`src/rtl/mult_div_unit.sv`:
```
// Iterative MIPS32 multiply/divide unit owning the HI/LO registers.
// Optional MDU_EARLY_OUT_EN: zero-operand multiplies and divide-by-zero skip the RUN phase.
module mult_div_unit (
  input  logic        clk,
  input  logic        reset,
  input  logic        start,
  input  logic [1:0]  op,
  input  logic [31:0] a,
  input  logic [31:0] b,
  input  logic        hi_we,
  input  logic        lo_we,
  input  logic [31:0] wdata,
  output logic        busy,
  output logic        done,
  output logic [31:0] hi,
  output logic [31:0] lo
);

  typedef enum logic [1:0] {
    S_IDLE = 2'd0,
    S_RUN  = 2'd1,
    S_FIX  = 2'd2
  } state_e;

  state_e      state_q, state_d;
  logic [4:0]  cnt_q, cnt_d;
  logic        is_div_q, is_div_d;
  logic        neg_res_q, neg_res_d;
  logic        neg_rem_q, neg_rem_d;
  logic        dz_q, dz_d;
  logic        zero_q, zero_d;
  logic [31:0] a_raw_q, a_raw_d;
  logic [31:0] opnd_q, opnd_d;
  logic [63:0] acc_q, acc_d;
  logic [32:0] rem_q, rem_d;
  logic [31:0] hi_q, hi_d;
  logic [31:0] lo_q, lo_d;
  logic        busy_q, busy_d;
  logic        done_q, done_d;

  logic        a_neg_s, b_neg_s, skip_s;
  logic [31:0] a_mag_s, b_mag_s;
  logic [32:0] mul_sum_s;
  logic [32:0] div_shift_s;
  logic [33:0] div_diff_s;
  logic [63:0] prod_s;
  logic [31:0] quo_s, rem_s;

  assign a_neg_s = ~op[0] & a[31];
  assign b_neg_s = ~op[0] & b[31];
  assign a_mag_s = a_neg_s ? (32'd0 - a) : a;
  assign b_mag_s = b_neg_s ? (32'd0 - b) : b;

  // acc holds {partial product, remaining multiplier bits} for multiply, dividend/quotient in [31:0] for divide
  assign mul_sum_s   = {1'b0, acc_q[63:32]} + (acc_q[0] ? {1'b0, opnd_q} : 33'd0);
  assign div_shift_s = {rem_q[31:0], acc_q[31]};
  assign div_diff_s  = {1'b0, div_shift_s} - {2'b00, opnd_q};

  assign prod_s = neg_res_q ? (64'd0 - acc_q) : acc_q;
  assign quo_s  = neg_res_q ? (32'd0 - acc_q[31:0]) : acc_q[31:0];
  assign rem_s  = neg_rem_q ? (32'd0 - rem_q[31:0]) : rem_q[31:0];

`ifdef MDU_EARLY_OUT_EN
  assign skip_s = op[1] ? (b == 32'd0) : ((a == 32'd0) || (b == 32'd0));
`else
  assign skip_s = 1'b0;
`endif

  // Next-state, datapath and HI/LO update logic
  always_comb begin
    state_d   = state_q;
    cnt_d     = cnt_q;
    is_div_d  = is_div_q;
    neg_res_d = neg_res_q;
    neg_rem_d = neg_rem_q;
    dz_d      = dz_q;
    zero_d    = zero_q;
    a_raw_d   = a_raw_q;
    opnd_d    = opnd_q;
    acc_d     = acc_q;
    rem_d     = rem_q;
    hi_d      = hi_q;
    lo_d      = lo_q;

    case (state_q)
      S_IDLE: begin
        if (hi_we) begin
          hi_d = wdata;
        end else begin
          hi_d = hi_q;
        end
        if (lo_we) begin
          lo_d = wdata;
        end else begin
          lo_d = lo_q;
        end
        if (start) begin
          is_div_d  = op[1];
          neg_res_d = a_neg_s ^ b_neg_s;
          neg_rem_d = a_neg_s;
          dz_d      = op[1] & (b == 32'd0);
          zero_d    = ~op[1] & ((a == 32'd0) || (b == 32'd0));
          a_raw_d   = a;
          opnd_d    = op[1] ? b_mag_s : a_mag_s;
          acc_d     = op[1] ? {32'd0, a_mag_s} : {32'd0, b_mag_s};
          rem_d     = 33'd0;
          cnt_d     = 5'd0;
          state_d   = skip_s ? S_FIX : S_RUN;
        end else begin
          state_d = S_IDLE;
        end
      end
      S_RUN: begin
        if (is_div_q) begin
          if (!div_diff_s[33]) begin
            rem_d = div_diff_s[32:0];
            acc_d = {acc_q[63:32], acc_q[30:0], 1'b1};
          end else begin
            rem_d = div_shift_s;
            acc_d = {acc_q[63:32], acc_q[30:0], 1'b0};
          end
        end else begin
          acc_d = {mul_sum_s, acc_q[31:1]};
        end
        if (cnt_q == 5'd31) begin
          cnt_d   = 5'd0;
          state_d = S_FIX;
        end else begin
          cnt_d   = cnt_q + 5'd1;
          state_d = S_RUN;
        end
      end
      S_FIX: begin
        if (is_div_q) begin
          if (dz_q) begin
            hi_d = a_raw_q;
            lo_d = 32'hFFFF_FFFF;
          end else begin
            hi_d = rem_s;
            lo_d = quo_s;
          end
        end else begin
          if (zero_q) begin
            hi_d = 32'd0;
            lo_d = 32'd0;
          end else begin
            hi_d = prod_s[63:32];
            lo_d = prod_s[31:0];
          end
        end
        state_d = S_IDLE;
      end
      default: begin
        state_d = S_IDLE;
        cnt_d   = 5'd0;
      end
    endcase

    busy_d = (state_d != S_IDLE);
    done_d = (state_d == S_FIX);
  end

  // State and output registers with synchronous reset
  always_ff @(posedge clk) begin
    if (reset) begin
      state_q   <= S_IDLE;
      cnt_q     <= 5'd0;
      is_div_q  <= 1'b0;
      neg_res_q <= 1'b0;
      neg_rem_q <= 1'b0;
      dz_q      <= 1'b0;
      zero_q    <= 1'b0;
      a_raw_q   <= 32'd0;
      opnd_q    <= 32'd0;
      acc_q     <= 64'd0;
      rem_q     <= 33'd0;
      hi_q      <= 32'd0;
      lo_q      <= 32'd0;
      busy_q    <= 1'b0;
      done_q    <= 1'b0;
    end else begin
      state_q   <= state_d;
      cnt_q     <= cnt_d;
      is_div_q  <= is_div_d;
      neg_res_q <= neg_res_d;
      neg_rem_q <= neg_rem_d;
      dz_q      <= dz_d;
      zero_q    <= zero_d;
      a_raw_q   <= a_raw_d;
      opnd_q    <= opnd_d;
      acc_q     <= acc_d;
      rem_q     <= rem_d;
      hi_q      <= hi_d;
      lo_q      <= lo_d;
      busy_q    <= busy_d;
      done_q    <= done_d;
    end
  end

  assign busy = busy_q;
  assign done = done_q;
  assign hi   = hi_q;
  assign lo   = lo_q;

endmodule
```
`config.mk`:
```
export PLATFORM = ihp-sg13g2
export DESIGN_NAME = mult_div_unit
export DESIGN_NICKNAME = d
export VERILOG_FILES = /design/src/rtl/mult_div_unit.sv
export SDC_FILE = /design/constraint.sdc
export NUM_CORES = 1
export LEC_CHECK = 0
export BUFFER_PORTS_ARGS = -buffer_cell sg13g2_buf_2
export CAP_MARGIN = 20
export CORE_MARGIN = 24
export CORE_UTILIZATION = 45
export CTS_BUF_LIST = sg13g2_buf_4 sg13g2_buf_8
export DETAILED_ROUTE_END_ITERATION = 16
export HOLD_SLACK_MARGIN = 0.05
export PLACE_DENSITY_LB_ADDON = 0.1
export SLEW_MARGIN = 40
export SYNTH_ARGS = -nofsm -noshare
export SYNTH_HDL_FRONTEND = slang
export SYNTH_SLANG_ARGS = --single-unit
export TNS_END_PERCENT = 10
```
`constraint.sdc`:
```
create_clock -name clk -period 8.4 [get_ports clk]
set_clock_uncertainty 0.2 [all_clocks]
set_input_delay 0.42 -clock clk [delete_from_list [all_inputs] [get_ports clk]]
set_output_delay 0.42 -clock clk [all_outputs]
set_load 0.02 [all_outputs]
```
Yosys cells after proc, flatten, opt, wreduce, memory -nomap -nowiden
Index checks and enable logic that the tools add are counted.

storage, ports and cells
  output and inout port bits = 66
  bits in read-only memories = 0
  bits in latches = 0
  register bits after elaboration = 238
  word-level logic and storage cells = 87
  memory bits (writable) = 0
  bits of input ports = 103
  memories kept = 0

cells by class
  shift operators = 0
  multipliers = 0
  reductions and logical operators = 14
  magnitude comparators = 0
  add/subtract/negate cells = 8
  eq/ne operators = 9
  mux-type cells = 32
  div/mod/pow operators = 0
  bitwise logic cells = 8

operator list
  cell                   number
  $mux 32                18
  $mux 64                3
  $pmux 32 s2            3
  $pmux 64 s2            1
  $sub 1x32->32 const A  4
  $logic_not 32->1       2
  $sub 1x64->64 const A  1
  $sub 33x32->34         1
  $add 32x32->33         1
  $pmux 5 s3             1
  $mux 5                 2
  $ne 2x2->1 const B     5
  $reduce_and 2->1       5
  $reduce_and 3->1       2
  $reduce_bool 2->1      3
  $add 5x1->5 const B    1
  $eq 5x5->1 const B     1
  $and 1x1->1            4
  $eq 2x2->1 const B     2
  $pmux 2 s2             1
  $not 1->1              3
  $eq 2x1->1 const B     1
  $logic_not 2->1        1
  $mux 1                 2
  other kinds (3)        3

Longest topological paths before layout
Gate-level depths: netlist (run 1).

  depth after elaboration = 6
  gate-level depth with buffers = 20
  gate-level depth less buffers = 14

Least setup slack after synthesis (run 1)
No wires, ideal clock.

  path type = reg-to-reg
  start point = reg acc_q[1]
  end point = reg hi_q[31] (netlist: hi[31])
  arrival time = 2581 ps
  library setup time = 125 ps
  stages on the path, launching flop included = 20
  clock period less this slack = 2906 ps
  required time = 8075 ps
  slack = 5494 ps
  buffers on the path = 5
  path through = dfrbpq_1 > buf_8 > or4_1 > buf_4 > nor4_2 > and4_1 > nand3_1 > buf_4 > or4_1 > buf_4 > nor4_2 > nand3b_1 > nand3b_1 > buf_4 > nor3_2 > nand4_1 > nor3_1 > mux2_1 > a221oi_1 > nor3_2

between the ends
  longest elaborated chain between the ends = 5

ends and longest elaborated chain
  what                    RTL line  source
  from (decl)             34        logic [63:0] acc_q, acc_d;
  from (signal assigned)  175       acc_q <= 64'd0;
  from (signal assigned)  191       acc_q <= acc_d;
  $sub 1x64->64           59        assign prod_s = neg_res_q ? (64'd0 - acc_q) : acc_q;
  $mux 64                 59
  $mux 32                 143       if (zero_q) begin
  $mux 32                 134       if (is_div_q) begin
  $pmux 32 s2             85        case (state_q)
  to (signal assigned)    193       hi_q <= hi_d;
  to (decl)               36        logic [31:0] hi_q, hi_d;

Every way passes these cells.
A chain may end at the register's enable or synchronous reset.

Final worst setup path (run 1)
  start point = reg acc_q[0]
  end point = reg hi_q[31] (netlist: hi[31])

The elaborated chain is that of the path after synthesis.

==> summary.txt, run 1 <==
run status = finished clean
CP max FO = 6
Hold Crit Class = reg -> reg
Post-Layout Cell Count = 3,198
starting DRC count in detailed routing = 1,425
commonest non-fill, non-tap cell in the layout = nand2_1
max-slew violations = 0
crit end category = register
Root Buffer = buf_8
synthesized area = 36,620 um2
CTS tree = done
Critical Path Slowest Stage Cell = or4_1
predominant post-synthesis flop cell = dfrbpq_1
Resize count post-CTS = 0
MaxCap Viol Count = 0
area grow syn2layout = 8.878%
biggest cell delay along the critical path = 0.37 ns
post-detail-place hpwl = 79,010 um
drt total wl = 95,320 um
Fmax = 283.6 MHz
largest family of logic cells by synthesized area = simple AND/OR/NAND/NOR gates
syn_area_per_cell = 12.77 um2
antenna violations before repair = 0
WHS = 0.1014 ns
final layout net count = 3,297
register area share after synthesis = 31.71%
Worst-Margin Slew = 0.4960 ns
Filler cells = 4,934
DIE WIDTH = 333.3 um
crit-path cells = or4_1 -> nor4_2 -> and4_1 -> nand3_1 -> or4_1 -> nor4_2 -> nand3b_1 -> nand3b_1 -> nor3_2 -> nand4_1 -> nor3_1 -> mux2_1 -> a221oi_1 -> nor3_2
Synth Register Bits = 237
Req. time, crit path = 8.38 ns
vias per std cell = 6.244
drt drc = 0
Overflow after GRT = 0
worst vdd ir = 1.065 mV
antenna viol nets, final = 0
die area = 111,100 um2
Synthesis Warnings = 1
dpl ws = 4.824 ns
period utilization = 41.98%
simple-gate share of the synthesized area = 24.24%
first-pass GRT wire length = 142,100 um
Clock Latency Late Sink = 0.30 ns
max_slew headroom = 80.22%
Pre-Repair DR Iteration Count = 5
vias in the first global route = 19,610
commonest cells after routing, fill and taps aside = 380 x nand2_1, 300 x o21ai_1, 294 x a21oi_1
CTS Buf Count = 40
# placed instances = 3,152
H-tree lvl count = 3
Final min period = 3.526 ns
row cnt = 74
clock sinks = 237
Metal4 WL = 4284 um
CP Data Arrival Time = 3.51 ns
Design Power = 2792 uW
unrepaired setup endpoints after global routing = false
wl on Metal2 = 49,240 um
CP Class = reg -> reg
max-fanout violation count = 0
Setup Viol. Count Final = 0
n_taps = 0
GRT Util Overall = 10.95%
Metal3 wire length = 41,640 um
number of setup buffers added after CTS = 0
register area = 11,610 um2
pin count of the biggest net entering global routing = 9
PortBufs = 168
post-synth cell types = 32
mux contribution to synthesized area = 4.459%
ant diodes = 0
XOR/XNOR Fraction of Synth Area = 11.14%
Power Dens Cells = 70.01 nW/um2
layout cell share with drive strength beyond 1 = 6.848%
clk buf depth = 3
Final WS setup = 4.874 ns
Top Ports = 169
post-synthesis compound-gate area fraction = 19.29%
Clock transition at path regs = 0.04 ns
Final Hold Viols = 0
Post-Syn Instances = 2,868
Setup Total Neg Slack = 0 ns
Setup crit start kind = register
total leakage power = 2.617 uW
wire length per cell = 29.81 um
RePlAce Congestion = 0.5540
Vert. Die Dim = 333.3 um
initial core utilization = 45.92%
vias = 19,970
core area = 79,750 um2
multi-input logic area = 21,660 um2
hold buffers post-CTS = 0
Max Used Layer = Metal5
## Yosys cell counts, drive strengths merged (19+ instances only)
library cell,count,area [um2]
nand2,380,2758
buf,379,2874
o21ai,300,2722
a21oi,294,2667
nor2,268,1945
dfrbpq,237,11610
xnor2,180,2613
xor2,101,1466
nor3,91,840.1
mux2,90,1633
inv,87,473.6
nand2b,68,616.9
a22oi,56,607.5
nor2b,51,462.7
a221oi,50,725.8
nand3,49,444.5
and2,35,317.5
nor4,28,370.1
a21o,27,342.9
or2,27,244.9
nand4,19,206.8
## layer usage
layer | GRT usage, % | vias to the layer above
Metal3 | 17.47 | 577
Metal1 | - | 10150
Metal2 | 27.21 | 9231
Metal4 | 0.08742 | 15
Metal5 | 0 | -
## cell type report
cell class | instances | share of cell area [%]
clock buffers | 41 | 2.425
clock inverters | 5 | 0.1047
inverters | 87 | 1.188
multi-input cells | 2164 | 54.31
flip-flops and latches | 237 | 29.12
tie cells | 237 | 4.314
repair buffers | 427 | 8.537
## cell families (layout without fill, tap and decap cells)
group	count (synthesis)	in the layout
DFF	237	237
buffers and inverters	466	560
and+or+nand+nor	1066	1066
xor gates and xnor gates	281	281
other	1	237
AOI/OAI and AO/OA	727	727
muxes	90	90
## power by group
| part | internal, uW | switching (uW) |
|---|---|---|
| clock network | 365 | 331 |
| registers | 1600 | 45.9 |
| logic | 173 | 274 |
| total | 2140 | 651 |
## state kept, by name, indices dropped and copies added (netlist names)
signal,count
acc_q,64
a_raw_q,32
hi,32
lo,32
opnd_q,32
rem_q,32
cnt_q,5
state_q,2
busy,1
dz_q,1
is_div_q,1
neg_rem_q,1
neg_res_q,1
zero_q,1
## critical path, delay by kind of cell, from the launching register on
kind,cells,cell delay [ns]
AOI/OAI and AO/OA,1,0.18
DFF,1,0.23
muxes,1,0.19
and+or+nand+nor,12,2.62
## per-stage QoR
step	area (um2)	utilization (%)
6_report	39870	50.00
2_1_floorplan	38330	-
3_3_place_gp	38860	48.73
3_5_place_dp	38860	48.73
4_1_cts	39870	50.00
5_1_grt	39870	50.00
## path summary, 6_finish.rpt
check        cells after the start  slack, ns                  endpoint                      from
max                             14       4.87       hi[31]$_SDFFE_PP0P_     acc_q[0]$_SDFFE_PP0P_
min reg2reg                      2       0.10  a_raw_q[19]$_SDFFE_PP0P_  a_raw_q[19]$_SDFFE_PP0P_
min                              2       0.10  a_raw_q[19]$_SDFFE_PP0P_  a_raw_q[19]$_SDFFE_PP0P_
max reg2reg                     14       4.87       hi[31]$_SDFFE_PP0P_     acc_q[0]$_SDFFE_PP0P_
(Power assumes the default switching activity.)
==> inputs of run 2 (changes only) <==
==> constraint.sdc (replaced) <==
create_clock -name clk -period 3.25 [get_ports clk]
set_clock_uncertainty 0.2 [all_clocks]
set_input_delay 0.1625 -clock clk [delete_from_list [all_inputs] [get_ports clk]]
set_output_delay 0.1625 -clock clk [all_outputs]
set_load 0.02 [all_outputs]
==> run 2 against run 1 <==
  * Via count rose by 2.5%
  * Hold slack worse by 0.0015 ns
  * Global-route usage is 0.16 points higher
  * Total power grew to 2.6 times the previous value
  * Sequential power grew to 2.6 times the previous value
  * Sequential share of layout area decreased by 1.1 points
  * Critical path type unchanged
  * Largest cell class unchanged
  * Largest power group unchanged
==> summary.txt, run 2 (synthesis gave the netlist of run 1 again) <==
Internal = 5580 uW (was 2138 uW)
crit end category = register (unchanged)
wire length per cell = 29.31 um (was 29.81 um)
vias in the first global route = 19,920 (was 19,610)
Filler cells = 4,836 (was 4,934)
CTS tree = done (unchanged)
Setup crit start kind = register (unchanged)
worst vdd ir = 5.631 mV (was 1.065 mV)
clock sinks = 237 (unchanged)
max-slew violations = 0 (unchanged)
CP Class = reg -> reg (unchanged)
max reg flops = 64 (unchanged)
Setup Total Neg Slack = 0 ns (unchanged)
Hold Crit Class = reg -> reg (unchanged)
wl on Metal2 = 49,880 um (was 49,240 um)
vias per std cell = 6.198 (was 6.244)
area grow syn2layout = 13.13% (was 8.878%)
commonest cells after routing, fill and taps aside = 380 x nand2_1, 300 x o21ai_1, 294 x a21oi_1 (unchanged)
Pre-Repair DR Iteration Count = 5 (unchanged)
starting DRC count in detailed routing = 1,263 (was 1,425)
sequential power share = 58.6% (was 59.0%)
Final min period = 3.113 ns (was 3.526 ns)
Design Power = 7272 uW (was 2792 uW)
core area = 79,750 um2 (unchanged)
max_slew headroom = 77.49% (was 80.22%)
Overflow after GRT = 0 (unchanged)
DIE WIDTH = 333.3 um (unchanged)
CP max FO = 6 (unchanged)
Logic pwr share = 16.9% (was 16.0%)
n_taps = 0 (unchanged)
total leakage power = 2.550 uW (was 2.617 uW)
PortBufs = 168 (unchanged)
part of the power in the clock network = 24.5% (was 25.0%)
multi-input logic area = 21,690 um2 (was 21,660 um2)
register area = 11,610 um2 (unchanged)
CTS Buf Count = 39 (was 40)
max-fanout violation count = 0 (unchanged)
period utilization = 95.77% (was 41.98%)
H-tree lvl count = 3 (unchanged)
Clock Latency Late Sink = 0.31 ns (was 0.30 ns)
CP Data Arrival Time = 3.09 ns (was 3.51 ns)
biggest cell delay along the critical path = 0.28 ns (was 0.37 ns)
Vert. Die Dim = 333.3 um (unchanged)
post-detail-place hpwl = 79,140 um (was 79,010 um)
antenna viol nets, final = 0 (unchanged)
drt drc = 0 (unchanged)
unrepaired setup endpoints after global routing = true (was false)
Post-Layout Cell Count = 3,303 (was 3,198)
vias = 20,470 (was 19,970)
Core Util, Final = 51.95% (was 50.00%)
Clock transition at path regs = 0.04 ns (about the same)
# placed instances = 3,174 (was 3,152)
Metal3 wire length = 41,920 um (was 41,640 um)
layout cell share with drive strength beyond 1 = 7.024% (was 6.848%)
row cnt = 74 (unchanged)
pin count of the biggest net entering global routing = 9 (unchanged)
Final Hold Viols = 0 (unchanged)
Req. time, crit path = 3.23 ns (was 8.38 ns)
Final WS setup = 0.1374 ns (was 4.874 ns)
run status = finished clean (unchanged)
die area = 111,100 um2 (unchanged)
MaxCap Viol Count = 0 (unchanged)
Top Ports = 169 (unchanged)
first-pass GRT wire length = 144,700 um (was 142,100 um)
Metal4 WL = 4997 um (was 4284 um)
switch share = 23.22% (was 23.30%)
crit-path cells = or4_1 -> nor4_2 -> and4_2 -> nand3_1 -> or4_1 -> nor4_2 -> nand3b_1 -> nand3b_1 -> nor3_2 -> nand4_1 -> nor3_1 -> mux2_1 -> a221oi_1 -> nor3_2 (was or4_1 -> nor4_2 -> and4_1 -> nand3_1 -> or4_1 -> nor4_2 -> nand3b_1 -> nand3b_1 -> nor3_2 -> nand4_1 -> nor3_1 -> mux2_1 -> a221oi_1 -> nor3_2)
Critical Path Slowest Stage Cell = or4_1 (unchanged)
Switch Pwr = 1689 uW (was 650.5 uW)
Setup Viol. Count Final = 0 (unchanged)
Largest Register = acc_q (unchanged)
Root Buffer = buf_8 (unchanged)
drt total wl = 96,800 um (was 95,320 um)
dpl ws = 0.1048 ns (was 4.824 ns)
Power Dens Cells = 175.5 nW/um2 (was 70.01 nW/um2)
Fmax = 321.3 MHz (was 283.6 MHz)
Worst-Margin Slew = 0.5644 ns (was 0.4960 ns)
RePlAce Congestion = 0.5540 (unchanged)
GRT Util Overall = 11.12% (was 10.95%)
ant diodes = 0 (unchanged)
commonest non-fill, non-tap cell in the layout = nand2_1 (unchanged)
clk buf depth = 3 (unchanged)
antenna violations before repair = 0 (unchanged)
final layout net count = 3,403 (was 3,297)
initial core utilization = 45.92% (unchanged)
## run 2: area by class of cell
type                            count  share of cell area, %
Clock inverter                      3                0.03941
Inverter                           87                  1.147
Timing Repair Buffer              534                  11.95
Clock buffer                       41                  2.334
Sequential cell                   237                  28.02
Tie cell                          237                  4.152
Multi-Input combinational cell   2164                  52.36
## run 2: worst max-delay path: cells and delay by family (launching register included)
family          cells  cell delay, ns
mux                 1            0.19
simple gates       12            2.20
flops               1            0.23
compound gates      1            0.16
## run 2: stage by stage
stage / instance area (um2) / hold slack (ns)
after global placement: 39070 / 0.08876
after CTS: 41360 / 0.05251
after global routing: 41430 / 0.08507
final: 41430 / 0.09982
after floorplan: 38330 / 0.06826
after detailed placement: 39070 / 0.09073
## run 2: worst paths after layout
kind | from | end | slack [ns] | cells past startpoint
max | acc_q[1]$_SDFFE_PP0P_ | hi[31]$_SDFFE_PP0P_ | 0.14 | 14
min | a_raw_q[26]$_SDFFE_PP0P_ | a_raw_q[26]$_SDFFE_PP0P_ | 0.1 | 2
max reg2reg | acc_q[1]$_SDFFE_PP0P_ | hi[31]$_SDFFE_PP0P_ | 0.14 | 14
min reg2reg | a_raw_q[26]$_SDFFE_PP0P_ | a_raw_q[26]$_SDFFE_PP0P_ | 0.1 | 2
## run 2: per-layer routing
layer,up-vias,share of wire [%],GRT usage (%)
Metal5,-,0,0
Metal4,0,5.2,0.1482
Metal3,642,43,17.40
Metal2,9446,52,27.97
Metal1,10380,-,-
## run 2: power groups by stage
stage               clock network [uW]  registers, uW  logic (uW)
finish                            1780           4260        1230
global route                      1910           4270        1360
CTS                               1790           4260        1220
detailed placement                   0           4300        1150
global placement                     0           4300        1140
floorplan                            0           4240         843
## run 2: what timing repair did
item | 4_1_cts | 5_1_grt
hold endpoints to repair | 124 | 0
gates resized for setup | 0 | 6
setup buffers | 0 | 5
hold buffers | 80 | 0
endpoints found under the setup margin | 0 | 20
==> inputs of run 3 (changes only) <==
--- a/config.mk
+++ b/config.mk
@@ -5,7 +5,7 @@
 export SDC_FILE = /design/constraint.sdc
 export NUM_CORES = 1
 export LEC_CHECK = 0
-export BUFFER_PORTS_ARGS = -buffer_cell sg13g2_buf_2
+export BUFFER_PORTS_ARGS = -buffer_cell sg13g2_buf_4
 export CAP_MARGIN = 20
 export CORE_MARGIN = 24
 export CORE_UTILIZATION = 45
==> constraint.sdc (replaced) <==
create_clock -name clk -period 3.93 [get_ports clk]
set_clock_uncertainty 0.2 [all_clocks]
set_input_delay 0.1965 -clock clk [delete_from_list [all_inputs] [get_ports clk]]
set_output_delay 0.1965 -clock clk [all_outputs]
set_load 0.02 [all_outputs]
==> run 3 against run 2 <==
  * Global-route usage down 0.18 points
  * Critical endpoint unchanged
  * Critical path depth unchanged
  * Clock-buffer cell count is the same
  * First-iteration DRC count is 4.7% higher
  * Highest routed layer is now Metal5
  * Total power is 17% lower
  * Sequential share of layout area decreased by 0.41 points
  * Flip-flop and latch count unchanged
  * Combinational power down 15%
==> summary.txt, run 3 (synthesis gave the netlist of run 1 again) <==
run status = finished clean (unchanged)
max-fanout violation count = 0 (unchanged)
hold path depth = 2 (unchanged)
Setup Viol. Count Final = 0 (unchanged)
Clock Latency Late Sink = 0.30 ns (was 0.31 ns)
unrepaired setup endpoints after global routing = false (was true)
register area = 11,610 um2 (unchanged)
RePlAce Congestion = 0.5591 (was 0.5540)
antenna viol nets, final = 0 (unchanged)
R2R depth = 14 (unchanged)
commonest non-fill, non-tap cell in the layout = nand2_1 (unchanged)
core area = 79,750 um2 (unchanged)
part of the power in the clock network = 24.2% (was 24.5%)
switch share = 22.90% (was 23.22%)
Metal3 Use GR = 17.24% (was 17.40%)
Root Buffer = buf_8 (unchanged)
Top Ports = 169 (unchanged)
layer with the highest usage = Metal2 (unchanged)
first-pass GRT wire length = 142,800 um (was 144,700 um)
pin count of the biggest net entering global routing = 9 (unchanged)
Critical Path Slowest Stage Cell = or4_1 (unchanged)
crit-path cells = or4_1 -> nor4_2 -> and4_1 -> nand3_1 -> or4_1 -> nor4_2 -> nand3b_1 -> nand3b_1 -> nor3_2 -> nand4_1 -> nor3_1 -> mux2_1 -> a221oi_1 -> nor3_2 (was or4_1 -> nor4_2 -> and4_2 -> nand3_1 -> or4_1 -> nor4_2 -> nand3b_1 -> nand3b_1 -> nor3_2 -> nand4_1 -> nor3_1 -> mux2_1 -> a221oi_1 -> nor3_2)
Switch Pwr = 1382 uW (was 1689 uW)
period utilization = 87.40% (was 95.77%)
max_slew headroom = 75.04% (was 77.49%)
Metal2 track demand over resource = 27.14% (was 27.97%)
area grow syn2layout = 14.79% (was 13.13%)
worst vdd ir = 3.146 mV (was 5.631 mV)
ant diodes = 0 (unchanged)
post-detail-place hpwl = 78,380 um (was 79,140 um)
H-tree lvl count = 3 (unchanged)
Setup crit start kind = register (unchanged)
drt total wl = 95,500 um (was 96,800 um)
Crit path max-delay family = simple AND/OR/NAND/NOR gates (unchanged)
Setup Total Neg Slack = 0 ns (unchanged)
clk buf depth = 3 (unchanged)
drt drc = 0 (unchanged)
worst path bufs/invs = 0 (unchanged)
Power Dens Cells = 143.5 nW/um2 (was 175.5 nW/um2)
number of setup buffers added after CTS = 0 (unchanged)
max reg flops = 64 (unchanged)
Placed Area = 39,780 um2 (was 39,070 um2)
Metal4 Resource Use GR = 0.3915% (was 0.1482%)
GRT Util Overall = 10.94% (was 11.12%)
RR Endpoint = hi[31]$_SDFFE_PP0P_ (unchanged)
total leakage power = 2.533 uW (was 2.550 uW)
CTS Buf Count = 39 (unchanged)
DIE WIDTH = 333.3 um (unchanged)
CP Class = reg -> reg (unchanged)
wire length per cell = 29.17 um (was 29.31 um)
Final Hold Viols = 0 (unchanged)
Clock transition at path regs = 0.04 ns (about the same)
Fmax = 291.1 MHz (was 321.3 MHz)
vias = 20,290 (was 20,470)
initial core utilization = 45.92% (unchanged)
PortBufs = 168 (unchanged)
commonest cells after routing, fill and taps aside = 380 x nand2_1, 300 x o21ai_1, 294 x a21oi_1 (unchanged)
Final Cell Area = 42,040 um2 (was 41,430 um2)
row cnt = 74 (unchanged)
Hold Crit Endpoint = opnd_q[4]$_SDFFE_PP0P_ (was a_raw_q[26]$_SDFFE_PP0P_)
Pre-Repair DR Iteration Count = 5 (unchanged)
multi-input logic area = 21,660 um2 (was 21,690 um2)
vias in the first global route = 19,890 (was 19,920)
layout cell share with drive strength beyond 1 = 6.689% (was 7.024%)
max-slew violations = 0 (unchanged)
Internal = 4648 uW (was 5580 uW)
worst hold start = opnd_q[4]$_SDFFE_PP0P_ (was a_raw_q[26]$_SDFFE_PP0P_)
clock sinks = 237 (unchanged)
die area = 111,100 um2 (unchanged)
Final min period = 3.435 ns (was 3.113 ns)
CP Data Arrival Time = 3.41 ns (was 3.09 ns)
Hold Crit Class = reg -> reg (unchanged)
n_taps = 0 (unchanged)
biggest cell delay along the critical path = 0.35 ns (was 0.28 ns)
Worst-Margin Slew = 0.6258 ns (was 0.5644 ns)
CP max FO = 6 (unchanged)
CTS tree = done (unchanged)
Overflow after GRT = 0 (unchanged)
Worst R2R Setup Slack = 0.50 ns (was 0.14 ns)
Filler cells = 4,810 (was 4,836)
crit end category = register (unchanged)
Req. time, crit path = 3.91 ns (was 3.23 ns)
reg2reg start = acc_q[0]$_SDFFE_PP0P_ (was acc_q[1]$_SDFFE_PP0P_)
starting DRC count in detailed routing = 1,322 (was 1,263)
sequential power share = 58.4% (was 58.6%)
Core Util, Final = 52.71% (was 51.95%)
MaxCap Viol Count = 0 (unchanged)
Logic pwr share = 17.4% (was 16.9%)
final layout net count = 3,374 (was 3,403)
vias per std cell = 6.196 (was 6.198)
Largest Register = acc_q (unchanged)
Vert. Die Dim = 333.3 um (unchanged)
antenna violations before repair = 0 (unchanged)
run 3: how the worst max path moves through the flow:
stage                                     start                     end  depth (start not counted)
after CTS                 acc_q[0]$_SDFFE_PP0P_     hi[31]$_SDFFE_PP0P_                         14
after detailed placement  acc_q[0]$_SDFFE_PP0P_     hi[31]$_SDFFE_PP0P_                         14
after global placement    acc_q[0]$_SDFFE_PP0P_     hi[31]$_SDFFE_PP0P_                         14
after global routing                       a[0]  acc_q[31]$_SDFFE_PP0P_                         16
final                     acc_q[0]$_SDFFE_PP0P_     hi[31]$_SDFFE_PP0P_                         14
after floorplan           acc_q[1]$_SDFFE_PP0P_     hi[31]$_SDFFE_PP0P_                         19
run 3: power by group through the flow:
stage	registers (uW)	logic (uW)	clock network (uW)
floorplan	3510	697	0
global placement	3550	979	0
detailed placement	3550	987	0
CTS	3520	1040	1480
global route	3530	1150	1580
finish	3520	1050	1460
run 3: worst register-to-register path, stage by stage (launching register included):
cell,delay [ns]
dfrbpq_1,0.21
or4_1,0.27
nor4_2,0.18
and4_1,0.25
nand3_1,0.19
or4_1,0.35
nor4_2,0.21
nand3b_1,0.19
nand3b_1,0.31
nor3_2,0.18
nand4_1,0.21
nor3_1,0.15
mux2_1,0.19
a221oi_1,0.16
nor3_2,0.05
run 3: layer usage:
metal	wire length, um	part of all wire, %	vias up
Metal3	41710	44	584
Metal2	49070	51	9404
Metal4	4682	4.9	6
Metal1	-	-	10290
Metal5	37	0.039	-
run 3: timing repair:
action,in CTS,in global routing
resized for setup,0,0
endpoints found under the hold margin,122,0
hold buffers,78,0
run 3: final cells by class:
cell class / count / share of cell area (%)
repair buffers: 505 / 13.31
inverters: 87 / 1.126
clock inverters: 3 / 0.03884
clock buffers: 41 / 2.300
tie cells: 237 / 4.092
flip-flops and latches: 237 / 27.62
multi-input cells: 2164 / 51.51
run 3: stage by stage:
stage / cells / total power [uW] / setup WS, ns / hold WS [ns]
2_1_floorplan: 3104 / 4203 / 1.024 / 0.07774
3_3_place_gp: 3152 / 4531 / 0.6618 / 0.08888
3_5_place_dp: 3152 / 4542 / 0.5666 / 0.09468
4_1_cts: 3274 / 6041 / 0.5320 / 0.09294
5_1_grt: 3274 / 6266 / 0.2484 / 0.09967
6_report: 3274 / 6032 / 0.4953 / 0.1034
